### config.mk
export PLATFORM = asap7
export DESIGN_NAME = sw_debounce_flat
export DESIGN_NICKNAME = d
export VERILOG_FILES = /design/src/rtl/sw_debounce_if.sv /design/src/rtl/sw_debounce.sv /design/src/flat_wrapper.sv
export SDC_FILE = /design/constraint.sdc
export NUM_CORES = 1
export LEC_CHECK = 0
export ABC_CLOCK_PERIOD_IN_PS = 440
export BUFFER_PORTS_ARGS = -buffer_cell BUFx2_ASAP7_75t_R
export CORE_AREA = 1 1 24.2 24.4
export CORNER = TC
export DETAILED_ROUTE_END_ITERATION = 8
export DIE_AREA = 0 0 25.2 25.4
export PLACE_DENSITY = 0.68
export SETUP_SLACK_MARGIN = 30.0
export SYNTH_ARGS = -nofsm -noshare
export SYNTH_HDL_FRONTEND = slang
export SYNTH_SLANG_ARGS = --single-unit
export TNS_END_PERCENT = 50
### constraint.sdc
# times in ps, capacitances in fF
create_clock -name i_clk -period 440 [get_ports i_clk]
set_input_delay 88 -clock i_clk [delete_from_list [all_inputs] [get_ports i_clk]]
set_output_delay 88 -clock i_clk [all_outputs]
set_load 10 [all_outputs]
### src/rtl/sw_debounce_if.sv
// Switch conditioning bus: raw switch levels in, debounced levels and edge pulses out.
// The master side drives raw switches; the slave side is the debouncer.
interface sw_debounce_if #(
  parameter int WIDTH = 18
);
  logic [WIDTH-1:0] i_sw;
  logic [WIDTH-1:0] o_sw_db;
  logic [WIDTH-1:0] o_sw_rise;
  logic [WIDTH-1:0] o_sw_fall;
  logic             o_changed;

  modport master (
    output i_sw,
    input  o_sw_db,
    input  o_sw_rise,
    input  o_sw_fall,
    input  o_changed
  );

  modport slave (
    input  i_sw,
    output o_sw_db,
    output o_sw_rise,
    output o_sw_fall,
    output o_changed
  );
endinterface

### src/rtl/sw_debounce.sv
// Per-bit synchronizer plus consecutive-cycle debounce counter for the slide switches.
// Produces a stable level vector and single-cycle rise/fall pulses, all registered.
module sw_debounce #(
  parameter int WIDTH           = 18,
  parameter int SYNC_STAGES     = 2,
  parameter int DEBOUNCE_CYCLES = 1000000
) (
  input logic          i_clk,
  input logic          i_rst,
  sw_debounce_if.slave sw_bus
);

  localparam int CW = $clog2(DEBOUNCE_CYCLES + 1);
  localparam logic [CW-1:0] CNT_ZERO = {CW{1'b0}};
  localparam logic [CW-1:0] CNT_ONE  = CW'(32'd1);
  localparam logic [CW-1:0] CNT_LAST = CW'(DEBOUNCE_CYCLES - 1);

  logic [WIDTH-1:0] sync_r [SYNC_STAGES];
  logic [WIDTH-1:0] sync_last_s;
  logic [CW-1:0]    cnt_r      [WIDTH];
  logic [CW-1:0]    cnt_next_s [WIDTH];
  logic [WIDTH-1:0] db_r, rise_r, fall_r;
  logic [WIDTH-1:0] db_next_s, rise_next_s, fall_next_s;
  logic             changed_r, changed_next_s;

  assign sync_last_s = sync_r[SYNC_STAGES-1];

  // Synchronizer shift chain, no logic between stages
  always_ff @(posedge i_clk) begin
    if (i_rst) begin
      for (int k = 0; k < SYNC_STAGES; k++) begin
        sync_r[k] <= {WIDTH{1'b0}};
      end
    end else begin
      sync_r[0] <= sw_bus.i_sw;
      for (int k = 1; k < SYNC_STAGES; k++) begin
        sync_r[k] <= sync_r[k-1];
      end
    end
  end

  // Debounce decision: count consecutive deviations, accept at terminal count
  always_comb begin
    db_next_s   = db_r;
    rise_next_s = {WIDTH{1'b0}};
    fall_next_s = {WIDTH{1'b0}};
    for (int i = 0; i < WIDTH; i++) begin
      cnt_next_s[i] = cnt_r[i];
      if (sync_last_s[i] == db_r[i]) begin
        cnt_next_s[i] = CNT_ZERO;
      end else if (cnt_r[i] == CNT_LAST) begin
        db_next_s[i]   = sync_last_s[i];
        cnt_next_s[i]  = CNT_ZERO;
        rise_next_s[i] = sync_last_s[i];
        fall_next_s[i] = ~sync_last_s[i];
      end else begin
        cnt_next_s[i] = cnt_r[i] + CNT_ONE;
      end
    end
    changed_next_s = |(rise_next_s | fall_next_s);
  end

  // Counter and output registers
  always_ff @(posedge i_clk) begin
    if (i_rst) begin
      for (int i = 0; i < WIDTH; i++) begin
        cnt_r[i] <= CNT_ZERO;
      end
      db_r      <= {WIDTH{1'b0}};
      rise_r    <= {WIDTH{1'b0}};
      fall_r    <= {WIDTH{1'b0}};
      changed_r <= 1'b0;
    end else begin
      for (int i = 0; i < WIDTH; i++) begin
        cnt_r[i] <= cnt_next_s[i];
      end
      db_r      <= db_next_s;
      rise_r    <= rise_next_s;
      fall_r    <= fall_next_s;
      changed_r <= changed_next_s;
    end
  end

  assign sw_bus.o_sw_db   = db_r;
  assign sw_bus.o_sw_rise = rise_r;
  assign sw_bus.o_sw_fall = fall_r;
  assign sw_bus.o_changed = changed_r;

endmodule
### src/flat_wrapper.sv
// flat-port wrapper written by rule: the top's interface ports become plain ports
module sw_debounce_flat 
#(
  parameter int WIDTH           = 18,
  parameter int SYNC_STAGES     = 2,
  parameter int DEBOUNCE_CYCLES = 1000000
)
  (i_clk, i_rst, sw_bus_i_sw, sw_bus_o_sw_db, sw_bus_o_sw_rise, sw_bus_o_sw_fall, sw_bus_o_changed);
  sw_debounce_if #(.WIDTH(WIDTH)) sw_bus_i ();
  input logic i_clk;
  input logic i_rst;
  input wire logic [$bits(sw_bus_i.i_sw)-1:0] sw_bus_i_sw;
  output wire logic [$bits(sw_bus_i.o_sw_db)-1:0] sw_bus_o_sw_db;
  output wire logic [$bits(sw_bus_i.o_sw_rise)-1:0] sw_bus_o_sw_rise;
  output wire logic [$bits(sw_bus_i.o_sw_fall)-1:0] sw_bus_o_sw_fall;
  output wire logic [$bits(sw_bus_i.o_changed)-1:0] sw_bus_o_changed;
  assign sw_bus_i.i_sw = sw_bus_i_sw;
  assign sw_bus_o_sw_db = sw_bus_i.o_sw_db;
  assign sw_bus_o_sw_rise = sw_bus_i.o_sw_rise;
  assign sw_bus_o_sw_fall = sw_bus_i.o_sw_fall;
  assign sw_bus_o_changed = sw_bus_i.o_changed;
  sw_debounce #(.WIDTH(WIDTH), .SYNC_STAGES(SYNC_STAGES), .DEBOUNCE_CYCLES(DEBOUNCE_CYCLES)) u_core (.i_clk(i_clk), .i_rst(i_rst), .sw_bus(sw_bus_i));
endmodule
==> run metrics <==
Gate power share 0.014; core area 538 µm²; WL/cell 1.81 µm; slack of the worst reg-to-reg path 53 ps; # clock sinks 451; synthesized area 267 µm²; # port buffers 74; status finished clean; r2r worst-path depth 6; max-slew violations 0; WP data required 522 ps; cts bufs inserted 24; Max IR drop VDD 3.08 mV; register bit count reported by yosys 451; setup TNS 0 ps; Pint 1.76 mW; register area share after synthesis 0.493; Max Root-Sink Buffers 3; clock skew 11.2 ps; Crit Path Class reg -> reg; maximum clock rate 2590 MHz; Arrival @ worst endpoint 469 ps; largest area contributor in the netlist DFFHQNx1; power per cell area 7700 nW/µm²; worst-margin pin slew 141 ps; Min-Delay Startpoint sw_bus_i_sw[13]; number of routed nets with antenna violations 0; Hold Vio Cnt, Final 0; Hold Path Stages 2; M4 wire len 180 µm; FF-to-FF End u_core.cnt_r[2][19]$_SDFF_PP0_; Slew headroom 0.558; Hold-fix buffers, CTS 0; GPL Wtd Cong 0.547; # fillers 2581; Switch Pwr 0.436 mW; Vias per Instance 7.26; # setup viols final 0; post-route minimum period 387 ps; die width 25.2 µm; R2R Path Start u_core.cnt_r[2][0]$_SDFF_PP0_; H-tree lvl count 1; Hold Path Class in -> reg; Starting DRT DRC Count 301; via count 15732; Leak 263 nW; Mapped Cells 1923; Die H 25.4 µm; Placed Instances 2125; crit share post-route 0.879; Startpoint Class flop; share of power burned in registers 0.558; post-route cell area 285 µm²; aggregate global routing overflow 0; CTS tree built; syn nets 1943; clock slew at reported path FFs 19 ps; Layout area overhead 6.98%; row count 86; setup bufs post-CTS 0; M2 wire length 1760 µm; MaxCap Viol Count 0; first drt pass iteration count 4; # IOs 75; WHS Endpoint u_core.sync_r[0][13]$_SDFF_PP0_; clock latency on the worst-skew pair 97 ps; antenna cells 0; synth warn 1; hpwl dp 2770 µm; root buf cell BUFx8; DR WL M3 1900 µm; Total GRT Usage 0.0717; clock share of power 0.428; post-cts resize count 0; ratio of cells with drive above 1 in the final layout 0.228; Final #Nets 1999; RSZ-0062 raised after global routing no; Worst Path Max Fanout 7; Layout Utilization 0.530; Switching Share 0.198; pin count of the biggest net entering global routing 32; Crit. End Element flop; fin cells 2167; synth top area cells DFFHQNx1 (49%), AND3x1 (10%), NAND2x1 (8.4%); Placed Area 274 µm²; DRC violations left 0; vias in the first global route 14896; Unique masters post-synth 25; final wirelength 3910 µm; Initial Utilization 0.496; first-pass GRT wire length 6500 µm; die footprint 640 µm²; Yosys top cell area share 0.493; Syn Area/Cell 0.139 µm²
==> cells in the mapped netlist <==
master	instances
BUFx3	2
NOR3x1	6
XOR2x2	68
OR2x2	123
AO21x1	6
INVx1	125
NAND2x1	255
OAI21x1	54
AO221x1	1
BUFx2	47
NOR2x1	52
OR5x1	52
AO32x1	4
DFFHQNx1	451
AO22x1	1
OA211x2	25
AND2x2	101
AO33x2	2
AND3x1	312
OR4x1	40
AND4x1	52
OA31x2	1
OR3x1	114
AND5x1	16
XNOR2x2	13
==> critical path: stages, from the launching register on <==
cell	delay, ps
DFFHQNx1	67
OR5x1	67
OR4x1	57
OR5x1	67
OR5x1	58
XOR2x2	37
AND2x2	19
==> layer usage <==
layer | track usage | vias up | share of wire
M1 | - | 6678 | -
M2 | 0.174 | 8550 | 0.45
M3 | 0.148 | 426 | 0.48
M4 | 0.0132 | 78 | 0.046
M5 | 0.0127 | 0 | 0.019
M6 | 0 | 0 | 0
M7 | 0 | - | 0
==> cell usage in the layout, fill, tap and decap left out, types with 16 or more instances in the layout <==
cell type	count
DFFHQNx1	451
OR3x1	114
AND4x1	52
AND2x2	101
NAND2x1	255
AND3x1	312
BUFx16f	22
OR2x2	123
XOR2x2	68
OAI21x1	54
OR5x1	52
OR4x1	40
OA211x2	25
NOR2x1	52
BUFx2	76
INVx1	124
AND5x1	16
==> through the flow <==
stage	power [mW]	setup slack, ps	hold WS, ps
floorplan	1.29	67.6	48.9
global placement	1.30	53.7	48.9
detailed placement	1.30	50.7	49.2
CTS	2.22	51.2	4.07
global route	2.24	41.4	2.04
finish	2.20	53.2	7.92
==> state kept, by name (all words and copies together), names as in the netlist <==
register	cells
u_core.sync_r	36
u_core.sw_bus.o_changed	1
u_core.sw_bus.o_sw_rise	18
u_core.sw_bus.o_sw_fall	18
u_core.cnt_r	360
u_core.sw_bus.o_sw_db	18
==> worst max path at each step <==
stage          cells past startpoint                     startpoint  slack (ps)                        endpoint
2_1_floorplan                      7  u_core.cnt_r[2][0]$_SDFF_PP0_          68  u_core.cnt_r[2][19]$_SDFF_PP0_
3_3_place_gp                       6  u_core.cnt_r[2][0]$_SDFF_PP0_          54  u_core.cnt_r[2][19]$_SDFF_PP0_
3_5_place_dp                       6  u_core.cnt_r[2][0]$_SDFF_PP0_          51  u_core.cnt_r[2][19]$_SDFF_PP0_
4_1_cts                            6  u_core.cnt_r[2][0]$_SDFF_PP0_          51  u_core.cnt_r[2][19]$_SDFF_PP0_
5_1_grt                            6  u_core.cnt_r[2][0]$_SDFF_PP0_          41  u_core.cnt_r[2][19]$_SDFF_PP0_
6_report                           6  u_core.cnt_r[2][0]$_SDFF_PP0_          53  u_core.cnt_r[2][19]$_SDFF_PP0_
==> final cells by class <==
type,count,area [µm²],area share
flip-flops and latches,451,132,0.461
well taps,172,5.02,0.0176
clock buffers,38,10.9,0.0381
clock inverters,4,0.365,0.00128
repair buffers,79,5.95,0.0209
multi-input cells,1298,126,0.442
inverters,125,5.48,0.0192
==> power by group through the flow <==
stage | combinational (mW) | sequential (mW) | clock (mW)
CTS | 0.0311 | 1.23 | 0.958
global route | 0.0326 | 1.22 | 0.989
floorplan | 0.0262 | 1.27 | 0
finish | 0.0307 | 1.22 | 0.940
global placement | 0.0310 | 1.27 | 0
detailed placement | 0.0310 | 1.27 | 0
==> kinds of logic (layout without fill, tap and decap cells) <==
| kind of cell | count (synthesis) | in the layout | synth area share |
|---|---|---|---|
| AO/OA/AOI/OAI | 94 | 94 | 0.0412 |
| XOR/XNOR | 81 | 81 | 0.0487 |
| buffers and inverters | 174 | 246 | 0.0340 |
| flip-flops | 451 | 451 | 0.493 |
| AND/OR/NAND/NOR | 1123 | 1123 | 0.383 |
No activity file was read; power rests on OpenSTA's default activity.
